## src/rtl/hbus_pkg.sv

```systemverilog
// Shared definitions for the system-bus decoder: FSM encoding, fault codes
// and the address-window compare used by the decoder.
package hbus_pkg;

  localparam logic [1:0] ST_IDLE = 2'd0;
  localparam logic [1:0] ST_DATA = 2'd1;
  localparam logic [1:0] ST_ERR1 = 2'd2;
  localparam logic [1:0] ST_ERR2 = 2'd3;

  localparam logic [1:0] ERR_NONE     = 2'b00;
  localparam logic [1:0] ERR_UNMAPPED = 2'b01;
  localparam logic [1:0] ERR_TIMEOUT  = 2'b10;

  typedef struct packed {
    logic [1:0] code;
    logic [2:0] slave;
  } fault_t;

  // Addresses are zero-extended to 32 bits so one function serves every ADDR_W.
  function automatic logic region_match(input logic [31:0] addr,
                                        input logic [31:0] base,
                                        input logic [31:0] mask);
    return (addr & mask) == (base & mask);
  endfunction

endpackage

```

## src/rtl/hbus_wdt.sv

```systemverilog
// Data-phase watchdog: counts wait states of the selected slave and flags
// the cycle in which the TIMEOUT-th wait state is being spent.
module hbus_wdt
  import hbus_pkg::*;
#(
  parameter int TIMEOUT = 255
) (
  input  logic hclk,
  input  logic hreset_n,
  input  logic i_clr,
  input  logic i_en,
  output logic o_expired
);

  localparam int W = (TIMEOUT > 0) ? $clog2(TIMEOUT + 1) : 1;
  localparam logic [W-1:0] LIMIT = W'(TIMEOUT);
  localparam logic [W-1:0] LAST  = (TIMEOUT > 0) ? W'(TIMEOUT - 1) : '0;

  logic [W-1:0] r_wcnt;

  // Saturating: once at LIMIT the counter holds instead of wrapping.
  always_ff @(posedge hclk) begin
    if (!hreset_n) begin
      r_wcnt <= '0;
    end else if (i_clr) begin
      r_wcnt <= '0;
    end else if (i_en && (r_wcnt != LIMIT)) begin
      r_wcnt <= r_wcnt + 1'b1;
    end
  end

  assign o_expired = (TIMEOUT != 0) && i_en && (r_wcnt == LAST);

endmodule

```

## src/rtl/hbus_decoder.sv

```systemverilog
// Address decoder, response mux, default ERROR slave and hready watchdog
// for the shrunk-AHB system bus.
//   state | meaning
//   IDLE  | no data phase pending, bus ready
//   DATA  | data phase owned by slave r_dsel
//   ERR1  | first ERROR cycle (hready low), fault logged on entry
//   ERR2  | second ERROR cycle (hready high), may accept next address
module hbus_decoder
  import hbus_pkg::*;
#(
  parameter int ADDR_W = 32,
  parameter int DATA_W = 8,
  parameter int NSLV = 4,
  parameter logic [NSLV*ADDR_W-1:0] SLV_BASE = '0,
  parameter logic [NSLV*ADDR_W-1:0] SLV_MASK = '0,
  parameter int TIMEOUT = 255
) (
  input  logic                   hclk,
  input  logic                   hreset_n,
  input  logic [ADDR_W-1:0]      m_haddr,
  input  logic                   m_htrans,
  input  logic                   m_hwrite,
  output logic [DATA_W-1:0]      m_hrdata,
  output logic                   m_hready,
  output logic                   m_hresp,
  output logic [NSLV-1:0]        s_hsel,
  output logic                   s_hready_bus,
  input  logic [NSLV*DATA_W-1:0] s_hrdata,
  input  logic [NSLV-1:0]        s_hready,
  input  logic [NSLV-1:0]        s_hresp,
  output logic                   err_valid,
  output logic [1:0]             err_code,
  output logic [2:0]             err_slave,
  output logic [ADDR_W-1:0]      err_addr,
  input  logic                   err_clr
);

  logic [1:0]        r_state;
  logic [2:0]        r_dsel;
  logic [ADDR_W-1:0] r_daddr;
  logic              r_err_valid;
  fault_t            r_fault;
  logic [ADDR_W-1:0] r_err_addr;

  logic              w_hit;
  logic [2:0]        w_hit_idx;
  logic [DATA_W-1:0] w_slv_rdata;
  logic              w_slv_ready;
  logic              w_slv_resp;
  logic              w_accept;
  logic              w_expired;
  logic [1:0]        w_state_nxt;
  logic              w_unused;

  // Scan upward so the lowest matching index claims overlapping windows.
  always_comb begin
    w_hit     = 1'b0;
    w_hit_idx = '0;
    s_hsel    = '0;
    for (int i = 0; i < NSLV; i++) begin
      if (!w_hit && region_match(32'(m_haddr), 32'(SLV_BASE[i*ADDR_W +: ADDR_W]),
                                 32'(SLV_MASK[i*ADDR_W +: ADDR_W]))) begin
        w_hit     = 1'b1;
        w_hit_idx = 3'(i);
        s_hsel[i] = m_htrans;
      end
    end
  end

  always_comb begin
    w_slv_rdata = '0;
    w_slv_ready = 1'b0;
    w_slv_resp  = 1'b0;
    for (int i = 0; i < NSLV; i++) begin
      if (r_dsel == 3'(i)) begin
        w_slv_rdata = s_hrdata[i*DATA_W +: DATA_W];
        w_slv_ready = s_hready[i];
        w_slv_resp  = s_hresp[i];
      end
    end
  end

  always_comb begin
    m_hready = 1'b1;
    m_hresp  = 1'b0;
    m_hrdata = '0;
    case (r_state)
      ST_DATA: begin
        m_hready = w_slv_ready;
        m_hresp  = w_slv_resp;
        m_hrdata = w_slv_rdata;
      end
      ST_ERR1: begin
        m_hready = 1'b0;
        m_hresp  = 1'b1;
      end
      ST_ERR2: m_hresp = 1'b1;
      default: ;
    endcase
  end

  assign s_hready_bus = m_hready;
  assign w_accept     = m_htrans & m_hready;
  assign w_unused     = m_hwrite;

  hbus_wdt #(.TIMEOUT(TIMEOUT)) u_wdt (
    .hclk      (hclk),
    .hreset_n  (hreset_n),
    .i_clr     (w_accept & w_hit),
    .i_en      ((r_state == ST_DATA) & ~w_slv_ready),
    .o_expired (w_expired)
  );

  always_comb begin
    w_state_nxt = r_state;
    if (r_state == ST_ERR1) begin
      w_state_nxt = ST_ERR2;
    end else if (m_hready) begin
      w_state_nxt = w_accept ? (w_hit ? ST_DATA : ST_ERR1) : ST_IDLE;
    end else if (w_expired) begin
      w_state_nxt = ST_ERR1;
    end
  end

  always_ff @(posedge hclk) begin
    if (!hreset_n) begin
      r_state     <= ST_IDLE;
      r_dsel      <= '0;
      r_daddr     <= '0;
      r_err_valid <= 1'b0;
      r_fault     <= '{code: ERR_NONE, slave: 3'd0};
      r_err_addr  <= '0;
    end else begin
      r_state <= w_state_nxt;
      if (w_accept) begin
        r_dsel  <= w_hit_idx;
        r_daddr <= m_haddr;
      end
      // A fault arriving with err_clr still wins.
      if (w_accept && !w_hit) begin
        r_err_valid <= 1'b1;
        r_fault     <= '{code: ERR_UNMAPPED, slave: 3'd0};
        r_err_addr  <= m_haddr;
      end else if (w_expired) begin
        r_err_valid <= 1'b1;
        r_fault     <= '{code: ERR_TIMEOUT, slave: r_dsel};
        r_err_addr  <= r_daddr;
      end else if (err_clr) begin
        r_err_valid <= 1'b0;
      end
    end
  end

  assign err_valid = r_err_valid;
  assign err_code  = r_fault.code;
  assign err_slave = r_fault.slave;
  assign err_addr  = r_err_addr;

endmodule

```

## config.mk

```make
export PLATFORM = asap7
export DESIGN_NAME = hbus_decoder
export DESIGN_NICKNAME = d
export VERILOG_FILES = /design/src/rtl/hbus_pkg.sv /design/src/rtl/hbus_wdt.sv /design/src/rtl/hbus_decoder.sv
export SDC_FILE = /design/constraint.sdc
export NUM_CORES = 1
export LEC_CHECK = 0
export BUFFER_PORTS_ARGS = -buffer_cell BUFx2_ASAP7_75t_R
export CAP_MARGIN = 20
export CORE_MARGIN = 2
export CORE_UTILIZATION = 46
export CORNER = TC
export CTS_CLUSTER_SIZE = 40
export DETAILED_ROUTE_END_ITERATION = 7
export GPL_TIMING_DRIVEN = 0
export PLACE_DENSITY_LB_ADDON = 0.08
export SYNTH_ARGS = -nofsm -noshare
export SYNTH_HDL_FRONTEND = slang
export SYNTH_HIERARCHICAL = 1
export SYNTH_MINIMUM_KEEP_SIZE = 0
export SYNTH_SLANG_ARGS = --single-unit
export TNS_END_PERCENT = 10
```

## constraint.sdc

```tcl
# times in ps, capacitances in fF
create_clock -name hclk -period 295 [get_ports hclk]
set_clock_uncertainty 5 [all_clocks]
set_input_delay 44.25 -clock hclk [delete_from_list [all_inputs] [get_ports hclk]]
set_output_delay 44.25 -clock hclk [all_outputs]
set_load 1 [all_outputs]
```

; Word level (Yosys, flattened, before mapping)
; Index checks and enable logic that the tools add are counted.
; Widths: inputs -> output; s select.
[word_totals]
output_inout_bits = 53
reg_bits = 76
input_bits = 77
[classes]
n_reduce_logical = 6
bitwise = 4
mux = 9
addsub = 1
eq_ne = 5
[op_table]
columns = operator, n
row1 = $add 8x1->8 const B, 1
row2 = $eq 8x8->1 const B, 1
row3 = $mux 8, 1
row4 = $ne 8x8->1 const B, 1
row5 = $mux 2, 3
row6 = $eq 2x2->1 const B, 2
row7 = $pmux 1 s2, 2
row8 = $reduce_or 2->1, 2
row9 = $mux 1, 3
row10 = $reduce_bool 3->1, 1
row11 = $and 1x1->1, 2
row12 = $eq 2x1->1 const B, 1
row13 = $logic_and 1x1->1, 2
row14 = $not 1->1, 2
row15 = $reduce_bool 2->1, 1

; Depth between registers and ports, before layout
; Gate-level depths: netlist of the first run.
[logic_depth]
word_depth = 6
depth_mapped = 11
ltp_nobuf = 8

; By module
; Netlist of the first run, hierarchy kept.
[by_module_without_submodules]
columns = module, area_per_inst_um2, n_inst, cells_per_inst, seq_area_each_um2
row1 = hbus_decoder, 41.597, 1, 330, 19.829
row2 = hbus_wdt, 5.657, 1, 44, 2.333

; Worst setup path before layout of the first run
; OpenSTA, ideal clock, no wires.
[synth_path]
path_type = flip-flop to flip-flop
startpoint = register r_state[1]
endpoint = register r_err_addr[23] (netlist: err_addr[23])
setup_ps = 20.1
path_slack_ps = -46.0
synth_period_minus_slack_ps = 341.0
arrival_ps = 315.9
stages_incl_launch_ff = 11
path_cell_list = DFFHQNx1 -> INVx2 -> OR3x1 -> BUFx6f -> BUFx6f -> INVx1 -> AND3x1 -> BUFx2 -> BUFx2 -> BUFx2 -> OA211x2
[synth_between]
elab_chain_len = 3
[synth_lines]
columns = item, line_no
row1 = from (decl), hbus_decoder.sv:38  ; logic [1:0] r_state;
row2 = from (signal assigned), hbus_decoder.sv:134  ; r_state <= w_state_nxt;
row3 = $eq 2x1->1, hbus_decoder.sv:110  ; .i_en ((r_state == ST_DATA) & ~w_slv_ready),
row4 = $and 1x1->1, hbus_decoder.sv:110
row5 = $logic_and 1x1->1, hbus_wdt.sv:32  ; assign o_expired = (TIMEOUT != 0) && i_en && (r_wcnt == LAST);
row6 = net w_expired, hbus_decoder.sv:51  ; logic w_expired;
row7 = to (signal assigned), hbus_decoder.sv:143  ; r_err_addr <= m_haddr;
row8 = to (signal assigned), hbus_decoder.sv:147  ; r_err_addr <= r_daddr;
row9 = to (decl), hbus_decoder.sv:43  ; logic [ADDR_W-1:0] r_err_addr;
; The timed path passes the listed nets, and every way through them passes these cells.
; A chain may end at the register's enable or synchronous reset.

; Worst setup path in the final report of the first run
[layout_path]
startpoint = register r_state[1]
endpoint = output port s_hready_bus
[layout_between]
elab_chain_len = 2
elab_cells_between_ends = 3
cone_classes = eq/ne (2) / mux (1)
[layout_lines]
columns = item, line_no
row1 = $eq 2x2->1 / $eq 2x1->1 (equally long branches), hbus_decoder.sv:87  ; case (r_state)
row2 = $pmux 1 s2 *, hbus_decoder.sv:87
row3 = to (decl), hbus_decoder.sv:27  ; output logic s_hready_bus,
; Mark *: on every way between the ends. The rest lies on a longest branch, timed or not.

==> results, run 1 <==
- The number of clock sinks is 76.
- The number of max-slew violations in the final report came to 0.
- Internal power comes to 0.415 mW.
- Ranked by total cell area, the synthesized netlist is headed by DFFHQNx1_ASAP7_75t_R (47%), OA211x2_ASAP7_75t_R (16%), INVx1_ASAP7_75t_R (7.1%), AO21x1_ASAP7_75t_R (6.3%), NAND2x1_ASAP7_75t_R (6.1%).
- Cells with a size suffix above 1 make up 51.5% of the layout.
- The first global-routing pass estimated 1.65 mm of wire.
- Setup repair after global routing could not meet its margin everywhere.
- The routed wirelength normalized by instance count is 1.78 µm.
- The largest total area in the synthesized netlist belongs to DFFHQNx1_ASAP7_75t_R.
- The final reports fail on setup timing.
- The worst-skew pair later-pin latency is 65 ps.
- The part of the cycle the worst path needs is 104%.
- The final-stage net count is 604.
- The critical path's slowest cell is DFFHQNx1_ASAP7_75t_R.
- The sequential fraction of the synthesis area is 46.9%.
- For this block, the initial DRC count from the detailed router was 92.
- For flop-to-flop paths, the worst setup slack is -6 ps.
- 0 antenna diodes ended up in the layout.
- The placed wire-length estimate is 805 µm.
- The via count of the routed design is 3651.
- The upper clock frequency limit is 3250 MHz.
- The CTS tree is done.
- The sequential cell fraction of total power is 57.3%.
- In this run the static leakage power is 64.0 nW.
- The tree is rooted in a BUFx2_ASAP7_75t_R.
- The largest net degree at the start of global routing is 13.
- Summed over all layers, the global routing overflow is 0.
- After floorplanning, the core was divided into 36 placement rows.
- The die covers 200 µm².
- Of the total power, the share spent switching nets is 25.9%.
- The total chip power is 0.561 mW.
- The residual DRC count is 0.
- Dividing the synthesized area by the synthesized cell count gives 0.126 µm².
- The total of flip-flops plus latches after synthesis is 76.
- The worst setup path category is reg2out.
- VDD sags by at most 2.79 mV.
- The number of global-route vias before repair is 3389.
- Counting the buffers created by CTS gives 9.
- The filler cells instantiated in the layout total 542.
- The layout overhead on the synthesized area is 32.3%.
- The net switching power of the design is 0.145 mW.
- Before antenna repair, the detailed router went through 4 iterations.
- The clock transition at the register clock pins on the worst setup and hold paths after CTS is 37 ps.
- The top cell type by area accounts for 46.9% of the synthesized area.
- The starting utilization of the core area is 48.4%.
- Wires add up to 1.08 mm.
- The shortest clock period the worst path allows after layout is 307 ps.
- At the worst endpoint, the required time is 246 ps.
- The number of antenna-violating nets in the routed design is 0.
- The worst setup path is captured at a primary output.
- STA puts the critical path data arrival time at 258 ps.
- The share of power burned in the clock network is 28.5%.
- The number of failing setup endpoints in the final timing report is 4.
- The final count of hold timing violations is 0.
- The critical path goes through INVx2, OR3x1, BUFx12f, INVx8, NOR2x2, BUFx3, BUFx6f.
- The actual transition at the worst max-transition pin is 59.8 ps.
- The buffer levels on the longest clock path is 2.
- At the end of routability-driven placement, the weighted congestion stood at 0.536.
- The share of total power dissipated in combinational logic is 14.1%.
- The cell area that synthesis handed to floorplanning was 47.3 µm².
- The chip height is 14.1 µm.
- The worst path setup slack after routing is -12.4 ps.
- Grouping stages by cell kind, the critical path spends the most delay in buffers and inverters.
- The depth of the CTS H-tree is 3.
- The worst slew margin relative to its limit is 81.3%.
- The kind of start point of the critical path is a flip-flop.
- The area of the core is 97.6 µm².
- After detailed routing, the number of vias per cell comes to 6.04.
- The maximum fanout along the worst path is 6.
- The number of distinct library cells after synthesis is 26.
- The count of pins on the block boundary is 130.
- Max-cap violations in this run came to 0.
- The critical path contains buffers and inverters numbering 5 combined.
- Global routing used 6.40% of the available tracks across all layers.
- In this run the tool buffered the top-level ports with 91 buffer cells.
- Prior to clock tree synthesis, the placed netlist has a worst setup slack of -21.3 ps.
- The run finished, with violations left.
- The highest cell delay on the worst timing path is 64 ps.
- The type of the worst min-delay path is in2reg.
- The number of warnings reported in the yosys synthesis log is 33.
- After routing, the total negative slack on setup checks comes to -25.7 ps.
- Synthesis produced 374 cells.
- The floorplan step set the die width to 14.1 µm.
- The total power divided by cell area is 8970 nW/µm².
worst min-delay path, cell delays in order:
cell                delay, ps
BUFx2_ASAP7_75t_R          13
BUFx2_ASAP7_75t_R          16
NOR2x1_ASAP7_75t_R          7
OA21x2_ASAP7_75t_R         22
what timing repair did:
item | 4_1_cts | 5_1_grt
gates resized for setup | 21 | 5
pin swaps | 6 | 10
setup buffers | 8 | 4
gates cloned | 1 | 0
hold endpoints to repair | 27 | 6
hold buffers | 27 | 6
setup endpoints to repair | 40 | 51
sequential cells by signal, indices dropped and copies added, names as in the netlist:
name          flops
err_valid         1
u_wdt/r_wcnt      8
r_daddr          32
r_state           2
err_addr         32
err_code          1
cell type report:
class	count	area [µm²]	area share, %
Sequential cell	76	22.2	35.4
Tap cell	72	2.10	3.36
Inverter	80	3.65	5.83
Timing Repair Buffer	137	10.3	16.4
Clock buffer	13	1.04	1.66
Multi-Input combinational cell	180	18.4	29.5
Buffer	36	4.33	6.93
Tie cell	7	0.306	0.490
Clock inverter	3	0.248	0.396
power groups by stage:
stage	sequential, mW	combinational, mW	clock [mW]
after global placement	0.336	0.0684	0
after global routing	0.322	0.0833	0.172
after detailed placement	0.336	0.0690	0
after CTS	0.322	0.0781	0.163
after floorplan	0.335	0.0503	0
final	0.322	0.0791	0.160
logic make-up (layout without fill, tap and decap cells):
| family | count (synthesis) | count (layout) | synth area share (%) |
|---|---|---|---|
| compound gates | 114 | 114 | 26.0 |
| simple gates | 65 | 65 | 12.5 |
| flops | 76 | 76 | 46.9 |
| other cells | 1 | 7 | 0.0926 |
| xor+xnor | 1 | 1 | 0.370 |
| buf+inv | 117 | 269 | 14.2 |
Yosys cell counts:
cell                   n
OAI21x1_ASAP7_75t_R    1
BUFx2_ASAP7_75t_R     26
XNOR2x1_ASAP7_75t_R    1
OA21x2_ASAP7_75t_R     7
OR2x2_ASAP7_75t_R      3
NAND2x2_ASAP7_75t_R    1
BUFx3_ASAP7_75t_R      6
AND5x1_ASAP7_75t_R     1
OR4x1_ASAP7_75t_R      3
INVx1_ASAP7_75t_R     77
AO21x1_ASAP7_75t_R    34
AO221x1_ASAP7_75t_R    1
TIELOx1_ASAP7_75t_R    1
AND3x1_ASAP7_75t_R    12
INVx2_ASAP7_75t_R      3
AND2x2_ASAP7_75t_R     3
OR5x1_ASAP7_75t_R      2
DFFHQNx1_ASAP7_75t_R  76
OR3x1_ASAP7_75t_R      3
NAND2x1_ASAP7_75t_R   33
BUFx6f_ASAP7_75t_R     5
NOR2x1_ASAP7_75t_R     3
OA211x2_ASAP7_75t_R   66
AND4x1_ASAP7_75t_R     1
AOI21x1_ASAP7_75t_R    4
AOI211x1_ASAP7_75t_R   1
placed cells by master, fill, tap and decap left out, types with 2 or more instances in the layout:
cell type	instances
OA21x2_ASAP7_75t_R	7
AND3x1_ASAP7_75t_R	12
OR2x2_ASAP7_75t_R	3
OA211x2_ASAP7_75t_R	66
AND2x2_ASAP7_75t_R	3
INVx2_ASAP7_75t_R	3
BUFx3_ASAP7_75t_R	18
OR3x1_ASAP7_75t_R	3
NAND2x1_ASAP7_75t_R	33
TIELOx1_ASAP7_75t_R	7
DFFHQNx1_ASAP7_75t_R	76
OR4x1_ASAP7_75t_R	3
NOR2x1_ASAP7_75t_R	2
OR5x1_ASAP7_75t_R	2
AOI21x1_ASAP7_75t_R	4
BUFx4f_ASAP7_75t_R	5
AO21x1_ASAP7_75t_R	34
INVx1_ASAP7_75t_R	76
INVx3_ASAP7_75t_R	2
BUFx6f_ASAP7_75t_R	9
BUFx2_ASAP7_75t_R	149
BUFx12f_ASAP7_75t_R	5
metal layers:
layer | GRT usage, % | share of wire [%] | vias to the layer above | wire (µm)
M1 | - | - | 1519 | -
M2 | 14.0 | 42 | 1867 | 455
M3 | 11.3 | 41 | 207 | 445
M4 | 3.52 | 11 | 58 | 116
M5 | 2.73 | 5.5 | 0 | 59
M6 | 0 | 0 | 0 | 0
M7 | 0 | 0 | - | 0
through the flow:
stage | hold WS [ps] | cell area (µm²) | utilization, % | cells
global placement | 51.9 | 56.7 | 58.1 | 543
floorplan | 49.7 | 48.0 | - | 380
global route | 4.95 | 62.5 | 64.0 | 604
detailed placement | 53.3 | 56.7 | 58.1 | 543
finish | 13.0 | 62.5 | 64.0 | 604
CTS | 0.0675 | 61.8 | 63.3 | 595
final timing paths:
path | start | endpoint | cells after the start
worst min register to register | u_wdt/r_wcnt[4] | u_wdt/r_wcnt[4] | 2
worst max-delay path | r_state[1] | s_hready_bus | 7
worst min-delay path | err_clr | err_valid | 4
worst max register to register | r_state[1] | u_wdt/r_wcnt[2] | 11
No activity file was read; power rests on OpenSTA's default activity.
==> inputs of run 2 (changes only) <==
- clock period: 295 -> 250 ps (I/O delays scaled with it)
==> results, run 2 (synthesis results as in run 1) <==
- The count of pins on the block boundary is 130 (unchanged).
- The most used routing layer in global routing is M2 (unchanged).
- The number of failing setup endpoints in the final timing report is 84 (was 4).
- The worst path setup slack after routing came to -51.7 ps (was -12.4 ps).
- Outcome: finished with violations (unchanged).
- The total global routing overflow is 0 (unchanged).
- The port buffer count is 91 (unchanged).
- The via density per instance is 6.09 (was 6.04).
- The type of the worst min-delay path is in2reg (unchanged).
- The detailed-routing iteration count for the pre-antenna-repair pass is 4 (unchanged).
- Setup repair after global routing missed its margin: true (unchanged).
- The actual transition at the worst max-transition pin came to 59.8 ps (about the same).
- The starting utilization of the core area is 48.4% (unchanged).
- The cell count of the worst hold path is 4 (unchanged).
- The switching share of total power came to 25.6% (was 25.9%).
- The die span in x is 14.1 µm (unchanged).
- The number of placed cells counting well taps is 543 (unchanged).
- The leakage power came to 68.1 nW (was 64.0 nW).
- The maximum fanout along the worst path is 7 (was 6).
- The share of power burned in the clock network is 28.7% (was 28.5%).
- The number of CTS-inserted buffers is 9 (unchanged).
- The final count of hold timing violations is 0 (unchanged).
- The cell-internal power is 0.505 mW (was 0.415 mW).
- The kind of start point of the critical path is a flip-flop (unchanged).
- The number of max-slew violations in the final report is 0 (unchanged).
- The sequential cell fraction of total power came to 55.9% (was 57.3%).
- Failing checks: setup timing (unchanged).
- Highest-count cells in the layout ignoring fill and taps: BUFx2_ASAP7_75t_R (144), DFFHQNx1_ASAP7_75t_R (76), INVx1_ASAP7_75t_R (73), OA211x2_ASAP7_75t_R (66), AO21x1_ASAP7_75t_R (34) (was BUFx2_ASAP7_75t_R (149), INVx1_ASAP7_75t_R (76), DFFHQNx1_ASAP7_75t_R (76), OA211x2_ASAP7_75t_R (66), AO21x1_ASAP7_75t_R (34)).
- The number of global-route vias before repair is 3527 (was 3389).
- The area of the die is 200 µm² (unchanged).
- The fraction of final layout cells sized beyond drive strength 1 is 53.4% (was 51.5%).
- The required time at the endpoint of the critical path is 295 ps (was 246 ps).
- The number of clock sinks is 76 (unchanged).
- Worst-path cell chain: OR4x1, OR4x1, INVx1, AND3x1, BUFx6f, BUFx12f, AND4x1, OA21x2 (was INVx2, OR3x1, BUFx12f, INVx8, NOR2x2, BUFx3, BUFx6f).
- The depth of the CTS H-tree is 3 (unchanged).
- The family of cells with the greatest summed delay on the critical path is simple AND/OR/NAND/NOR gates (was buffers and inverters).
- The clock transition at the register clock pins on the worst setup and hold paths after CTS is 38 ps (was 37 ps).
- The M3 capacity usage during global routing is 12.6% (was 11.3%).
- The via count of the routed design is 3733 (was 3651).
- The first-iteration detailed-routing DRC count was 110 (was 92).
- The chip height came to 14.1 µm (unchanged).
- The worst slew margin relative to its limit is 81.3% (about the same).
- The layout overhead on the synthesized area is 37.0% (was 32.3%).
- The global-route track usage on M2 is 14.3% (was 14.0%).
- The area of the core is 97.6 µm² (unchanged).
- The final wirelength is 1.12 mm (was 1.08 mm).
- The CTS tree is done (unchanged).
- The total chip power was 0.679 mW (was 0.561 mW).
- The commonest non-fill, non-tap cell in the layout is BUFx2_ASAP7_75t_R (unchanged).
- The residual DRC count was 0 (unchanged).
- The final hold slack is 5.74 ps (was 13.0 ps).
- The largest net degree at the start of global routing came to 13 (unchanged).
- The upper clock frequency limit is 3310 MHz.
- The total power divided by cell area is 10500 nW/µm² (was 8970 nW/µm²).
- The worst-case vdd ir drop is 4.07 mV (was 2.79 mV).
- The buffer levels on the longest clock path is 2 (unchanged).
- The part of the cycle the worst path needs is 121%.
- The number of rows created at floorplan is 36 (unchanged).
- The routed wirelength normalized by instance count came to 1.83 µm (was 1.78 µm).
- The highest cell delay on the worst timing path was 62 ps (was 64 ps).
- The smallest clock period supported by the final layout is computed as 302 ps.
- The total global-route track usage was 6.82% (was 6.40%).
- The number of antenna-violating nets in the routed design is 0 (unchanged).
- The critical path endpoint category is a flip-flop (was primary output).
- The count of inserted antenna diode cells came to 0 (unchanged).
- The global routing usage on M4 is 3.59% (was 3.52%).
- The net switching power of the design is 0.174 mW (was 0.145 mW).
- The worst path buffer plus inverter count came to 3 (was 5).
- The setup slack at placement is -68.6 ps (was -21.3 ps).
- The clock tree root driver cell is BUFx2_ASAP7_75t_R (unchanged).
- The placed wire-length estimate is 803 µm (was 805 µm).
- The final-stage net count is 613 (was 604).
- The weighted congestion reported at the end of routability-driven placement is 0.544 (was 0.536).
- The worst setup path category is reg2reg (was reg2out).
- The proportion of power drawn by combinational gates is 15.4% (was 14.1%).
- The logic depth of the worst path, buffers included is 8 (was 7).
- The first-pass GRT wire length is 1.74 mm (was 1.65 mm).
- The data arrival time at the worst-slack endpoint is 347 ps (was 258 ps).
- The filler-free cell count of the finished design is 613 (was 604).
- The number of maximum-capacitance constraint violations was 0 (unchanged).
- The critical path's slowest cell is DFFHQNx1_ASAP7_75t_R (unchanged).
- The depth of the worst register-to-register path is 8 (was 11).
- The most prevalent standard cell on the critical path is OR4x1_ASAP7_75t_R.
- The worst-skew pair later-pin latency is 65 ps (about the same).
run 2: per-stage QoR:
step           cell area, µm²  setup TNS, ps  utilization [%]
2_1_floorplan            48.0          -1700                -
3_3_place_gp             56.8          -2632             58.1
3_5_place_dp             56.8          -2687             58.1
4_1_cts                  62.8          -1927             64.4
5_1_grt                  64.7          -2846             66.3
6_report                 64.7          -2057             66.3
run 2: cell type report:
cell class                      instances  area, µm²
Tie cell                                7      0.306
Sequential cell                        76       22.2
Clock inverter                          3      0.248
Tap cell                               72       2.10
Inverter                               80       3.76
Timing Repair Buffer                  147       11.7
Multi-Input combinational cell        180       18.7
Fill cell                             543       32.9
Clock buffer                           13       1.08
Buffer                                 35       4.62
run 2: worst register-to-register path, delay by kind of cell, from the launching register on:
family,cells,stage delay (ps)
AOI/OAI and AO/OA,1,21
and+or+nand+nor,4,141
buffers and inverters,3,59
DFF,1,62
run 2: routing by layer:
metal  up-vias  wire length (µm)
M7           -                 0
M6           0                 0
M5           2                66
M4          64               129
M3         231               495
M2        1899               430
M1        1537                 -
run 2: final timing paths:
path	slack, ps	start	to
setup / recovery	-52	u_wdt/r_wcnt[6]	r_state[1]
hold reg to reg	60	err_code[1]	err_code[1]
hold / removal	6	err_clr	err_valid
setup reg to reg	-52	u_wdt/r_wcnt[6]	r_state[1]
run 2: repair_timing:
| action | CTS | global route |
|---|---|---|
| gates cloned | 2 | 1 |
| hold buffers | 34 | 0 |
| endpoints found under the hold margin | 35 | 0 |
| setup endpoints to repair | 55 | 79 |
| gates resized for setup | 27 | 35 |
| setup buffers | 11 | 8 |
| pin swaps | 8 | 27 |
run 2: power groups by stage:
stage	logic (mW)	clock network (mW)	registers, mW
after floorplan	0.0594	0	0.395
after global placement	0.0808	0	0.396
after detailed placement	0.0815	0	0.396
after CTS	0.0959	0.197	0.380
after global routing	0.110	0.208	0.380
final	0.105	0.195	0.380
==> inputs of run 3 (changes only) <==
- ABC_AREA: unset -> 1
- CORE_UTILIZATION: 46 -> 48
- RECOVER_POWER: unset -> 50
- SYNTH_HIERARCHICAL: 1 -> unset
- SYNTH_MINIMUM_KEEP_SIZE: 0 -> unset
==> results, run 3 <==
- Outcome: finished with violations (unchanged).
- Failing checks: setup timing (unchanged).
- The highest cell delay on the worst timing path was 64 ps (was 62 ps).
- The number of placed cells counting well taps was 619 (was 543).
- The largest net degree at the start of global routing is 14 (was 13).
- The worst setup path category is reg2out (was reg2reg).
- The number of global-route vias before repair was 3784 (was 3527).
- The number of rows created at floorplan came to 39 (was 36).
- The worst-case vdd ir drop was 4.52 mV (was 4.07 mV).
- The routed wire length on M4 is 77 µm (was 129 µm).
- The startpoint of the lowest-slack register-to-register path is r_state[1] (was u_wdt/r_wcnt[6]).
- The placed wire-length estimate is 831 µm (was 803 µm).
- The port buffer count is 90 (was 91).
- The final hold slack was 2.60 ps (was 5.74 ps).
- The residual DRC count is 0 (unchanged).
- The actual transition at the worst max-transition pin is 91.2 ps (was 59.8 ps).
- The total power divided by cell area is 11100 nW/µm² (was 10500 nW/µm²).
- Top post-synthesis cells by count: INVx1_ASAP7_75t_R (79), DFFHQNx1_ASAP7_75t_R (76), NAND2x1_ASAP7_75t_R (45), NOR2x1_ASAP7_75t_R (45), AOI21x1_ASAP7_75t_R (43) (was INVx1_ASAP7_75t_R (77), DFFHQNx1_ASAP7_75t_R (76), OA211x2_ASAP7_75t_R (66)).
- The area share of the largest cell type after synthesis is 39.6% (was 46.9%).
- The final count of hold timing violations is 0 (unchanged).
- The area of the core is 113 µm² (was 97.6 µm²).
- The cell count of the worst hold path is 3 (was 4).
- The global-route track usage on M2 is 14.2% (was 14.3%).
- The most common cell in the synthesized netlist is INVx1_ASAP7_75t_R (unchanged).
- The hold path startpoint was m_htrans (was err_clr).
- The required time at the endpoint of the critical path came to 208 ps (was 295 ps).
- The worst path buffer plus inverter count is 3 (unchanged).
- The routed wirelength normalized by instance count is 1.63 µm (was 1.83 µm).
- The fraction of final layout cells sized beyond drive strength 1 was 39.2% (was 53.4%).
- The number of distinct library cells after synthesis is 23 (was 26).
- The first-iteration detailed-routing DRC count was 58 (was 110).
- The maximum fanout along the worst path was 3 (was 7).
- The worst path setup slack after routing is -14.0 ps (was -51.7 ps).
- The post-route setup TNS came to -358 ps (was -2057 ps).
- The data arrival time at the worst-slack endpoint is 221 ps (was 347 ps).
- The final wirelength is 1.12 mm (about the same).
- The critical register-to-register path endpoint is err_addr[14] (was r_state[1]).
- The type of the worst min-delay path is in2reg (unchanged).
- The buffer levels on the longest clock path came to 2 (unchanged).
- The critical path's slowest cell is DFFHQNx1_ASAP7_75t_R (unchanged).
- The number of maximum-capacitance constraint violations came to 0 (unchanged).
- The upper clock frequency limit is 3790 MHz (was 3310 MHz).
- The via density per instance was 5.61 (was 6.09).
- The shortest clock period the worst path allows after layout is 264 ps (was 302 ps).
- The weighted congestion reported at the end of routability-driven placement is 0.524 (was 0.544).
- The via count of the routed design is 3844 (was 3733).
- The starting utilization of the core area is 49.7% (was 48.4%).
- The routed length on M2 is 461 µm (was 430 µm).
- The number of CTS-inserted buffers is 9 (unchanged).
- The number of warnings reported in the yosys synthesis log is 1 (was 33).
- The leakage power is 64.7 nW (was 68.1 nW).
- The sequential fraction of the synthesis area is 39.6% (was 46.9%).
- The family of cells with the greatest summed delay on the critical path is buffers and inverters (was simple AND/OR/NAND/NOR gates).
- The filler-free cell count of the finished design came to 685 (was 613).
- The number of antenna-violating nets in the routed design is 0 (unchanged).
- The count of pins on the block boundary is 130 (unchanged).
- The global routing usage on M4 came to 2.16% (was 3.59%).
- The post-layout instance area is 72.3 µm² (was 64.7 µm²).
- The first-pass GRT wire length is 1.80 mm (was 1.74 mm).
- The commonest non-fill, non-tap cell in the layout was BUFx2_ASAP7_75t_R (unchanged).
- The post-synthesis instance area was 55.9 µm² (was 47.3 µm²).
- The worst-skew pair later-pin latency is 63 ps (was 65 ps).
- Highest-count cells in the layout ignoring fill and taps: BUFx2_ASAP7_75t_R (132), INVx1_ASAP7_75t_R (76), DFFHQNx1_ASAP7_75t_R (76), NAND2x1_ASAP7_75t_R (43), AOI21x1_ASAP7_75t_R (43) (was BUFx2_ASAP7_75t_R (144), DFFHQNx1_ASAP7_75t_R (76), INVx1_ASAP7_75t_R (73), OA211x2_ASAP7_75t_R (66), AO21x1_ASAP7_75t_R (34)).
- The total global routing overflow is 0 (unchanged).
- The sum of M3 wire segment lengths after detailed routing was 488 µm (was 495 µm).
- The critical path endpoint category is a primary output (was flip-flop).
- The core utilization of the finished layout came to 64.2% (was 66.3%).
- The placed standard-cell area is 65.5 µm² (was 56.8 µm²).
- Most area-consuming cells after synthesis: DFFHQNx1_ASAP7_75t_R (40%), NAND3x1_ASAP7_75t_R (9.2%), AOI21x1_ASAP7_75t_R (9.0%), OAI21x1_ASAP7_75t_R (8.1%), NAND2x1_ASAP7_75t_R (7.0%) (was DFFHQNx1_ASAP7_75t_R (47%), OA211x2_ASAP7_75t_R (16%), INVx1_ASAP7_75t_R (7.1%), AO21x1_ASAP7_75t_R (6.3%), NAND2x1_ASAP7_75t_R (6.1%)).
- The chip height is 14.8 µm (was 14.1 µm).
- Setup repair after global routing missed its margin: true (unchanged).
- The total of flip-flops plus latches after synthesis is 76 (unchanged).
- The worst-case hold path end point is r_state[0] (was err_valid).
- The worst slew margin relative to its limit is 71.5% (was 81.3%).
- The die span in x is 14.8 µm (was 14.1 µm).
- The number of failing setup endpoints in the final timing report is 76 (was 84).
- The gate count after technology mapping is 445 (was 374).
- The final-stage net count is 679 (was 613).
- The most used routing layer in global routing is M2 (unchanged).
- Worst-path cell chain: BUFx3, NOR3x2, NOR2x2, BUFx3, BUFx6f (was OR4x1, OR4x1, INVx1, AND3x1, BUFx6f, BUFx12f, AND4x1, OA21x2).
- The CTS tree is done (unchanged).
- The most prevalent standard cell on the critical path is BUFx3_ASAP7_75t_R (was OR4x1_ASAP7_75t_R).
- The number of max-slew violations in the final report is 0 (unchanged).
- The detailed-routing iteration count for the pre-antenna-repair pass is 2 (was 4).
- The average cell area after synthesis was 0.126 µm² (about the same).
- The number of clock sinks is 76 (unchanged).
- The clock tree root driver cell is BUFx4_ASAP7_75t_R (was BUFx2_ASAP7_75t_R).
- The part of the cycle the worst path needs came to 106% (was 121%).
- The largest area contributor in the synthesized netlist is DFFHQNx1_ASAP7_75t_R (unchanged).
- The depth of the CTS H-tree is 3 (unchanged).
- The clock transition at the register clock pins on the worst setup and hold paths after CTS is 25 ps (was 38 ps).
- The depth of the worst register-to-register path is 8 (unchanged).
- The register-to-register setup slack was -10 ps (was -52 ps).
- The M3 capacity usage during global routing was 11.6% (was 12.6%).
- The total global-route track usage is 6.34% (was 6.82%).
- The area of the die is 219 µm² (was 200 µm²).
- The layout overhead on the synthesized area is 29.3% (was 37.0%).
- The count of inserted antenna diode cells was 0 (unchanged).
- The prevailing post-synth register cell is DFFHQNx1_ASAP7_75t_R (unchanged).
- The kind of start point of the critical path is a flip-flop (unchanged).
- The fraction of registers with async set or reset after synthesis came to 0% (unchanged).
## run 3: cell count changes after synthesis, moves of 30 or more
cell,delta
AOI21x1_ASAP7_75t_R,+39
AND2x2_ASAP7_75t_R,+30
NOR2x1_ASAP7_75t_R,+42
NAND3x1_ASAP7_75t_R,+32
OAI21x1_ASAP7_75t_R,+38
AO21x1_ASAP7_75t_R,-33
OA211x2_ASAP7_75t_R,-66
## run 3: cell type report
class | instances | area, µm²
fillers | 605 | 40.3
multi-input cells | 256 | 28.0
flip-flops and latches | 76 | 22.2
repair buffers | 139 | 10.8
inverters | 81 | 3.65
plain buffers | 32 | 3.18
well taps | 78 | 2.27
clock buffers | 12 | 1.68
clock inverters | 4 | 0.321
tie cells | 7 | 0.306
## run 3: worst max path at each step
| stage | startpoint | end | cells past startpoint |
|---|---|---|---|
| final | r_state[0] | s_hready_bus | 5 |
| after global routing | r_state[0] | s_hready_bus | 5 |
| after CTS | r_state[0] | s_hready_bus | 5 |
| after detailed placement | r_state[1] | r_daddr[12] | 8 |
| after global placement | r_state[1] | r_daddr[12] | 8 |
| after floorplan | u_wdt.r_wcnt[0] | err_addr[10] | 8 |
## run 3: cell families (layout without fill, tap and decap cells)
| logic type | Yosys count | count (layout) | share of synthesized area, % |
|---|---|---|---|
| compound gates | 85 | 85 | 17.6 |
| flops | 76 | 76 | 39.6 |
| buf+inv | 113 | 268 | 11.1 |
| xor+xnor | 1 | 1 | 0.287 |
| simple gates | 169 | 170 | 31.2 |
| other cells | 1 | 7 | 0.0782 |
## run 3: routing by layer
metal / up-vias / share of wire, %
M7: - / 0
M6: 0 / 0
M5: 0 / 8.0
M4: 75 / 6.9
M3: 151 / 44
M2: 1957 / 41
M1: 1661 / -
## run 3: power by group
| group | internal (mW) | switching [mW] | total (mW) |
|---|---|---|---|
| Sequential | 0.377 | 0.00786 | 0.385 |
| Combinational | 0.0716 | 0.0782 | 0.150 |
| Clock | 0.136 | 0.135 | 0.270 |
## run 3: what timing repair did
item                                    4_1_cts  5_1_grt
setup buffers                                 9        4
pin swaps                                     4        6
hold buffers                                 33        0
hold endpoints to repair                     33        0
endpoints found under the setup margin       85       83
resized for setup                            16       13
gates cloned                                  3        1
## run 3: stage by stage
step | worst slack, ps | power, mW
finish | -14.0 | 0.805
global route | -26.4 | 0.829
CTS | -16.3 | 0.808
detailed placement | -38.3 | 0.529
global placement | -36.0 | 0.528
floorplan | -13.0 | 0.500
## run 3: worst min-delay path: stages
cell,delay [ps]
BUFx2_ASAP7_75t_R,24
AOI21x1_ASAP7_75t_R,15
AOI21x1_ASAP7_75t_R,9
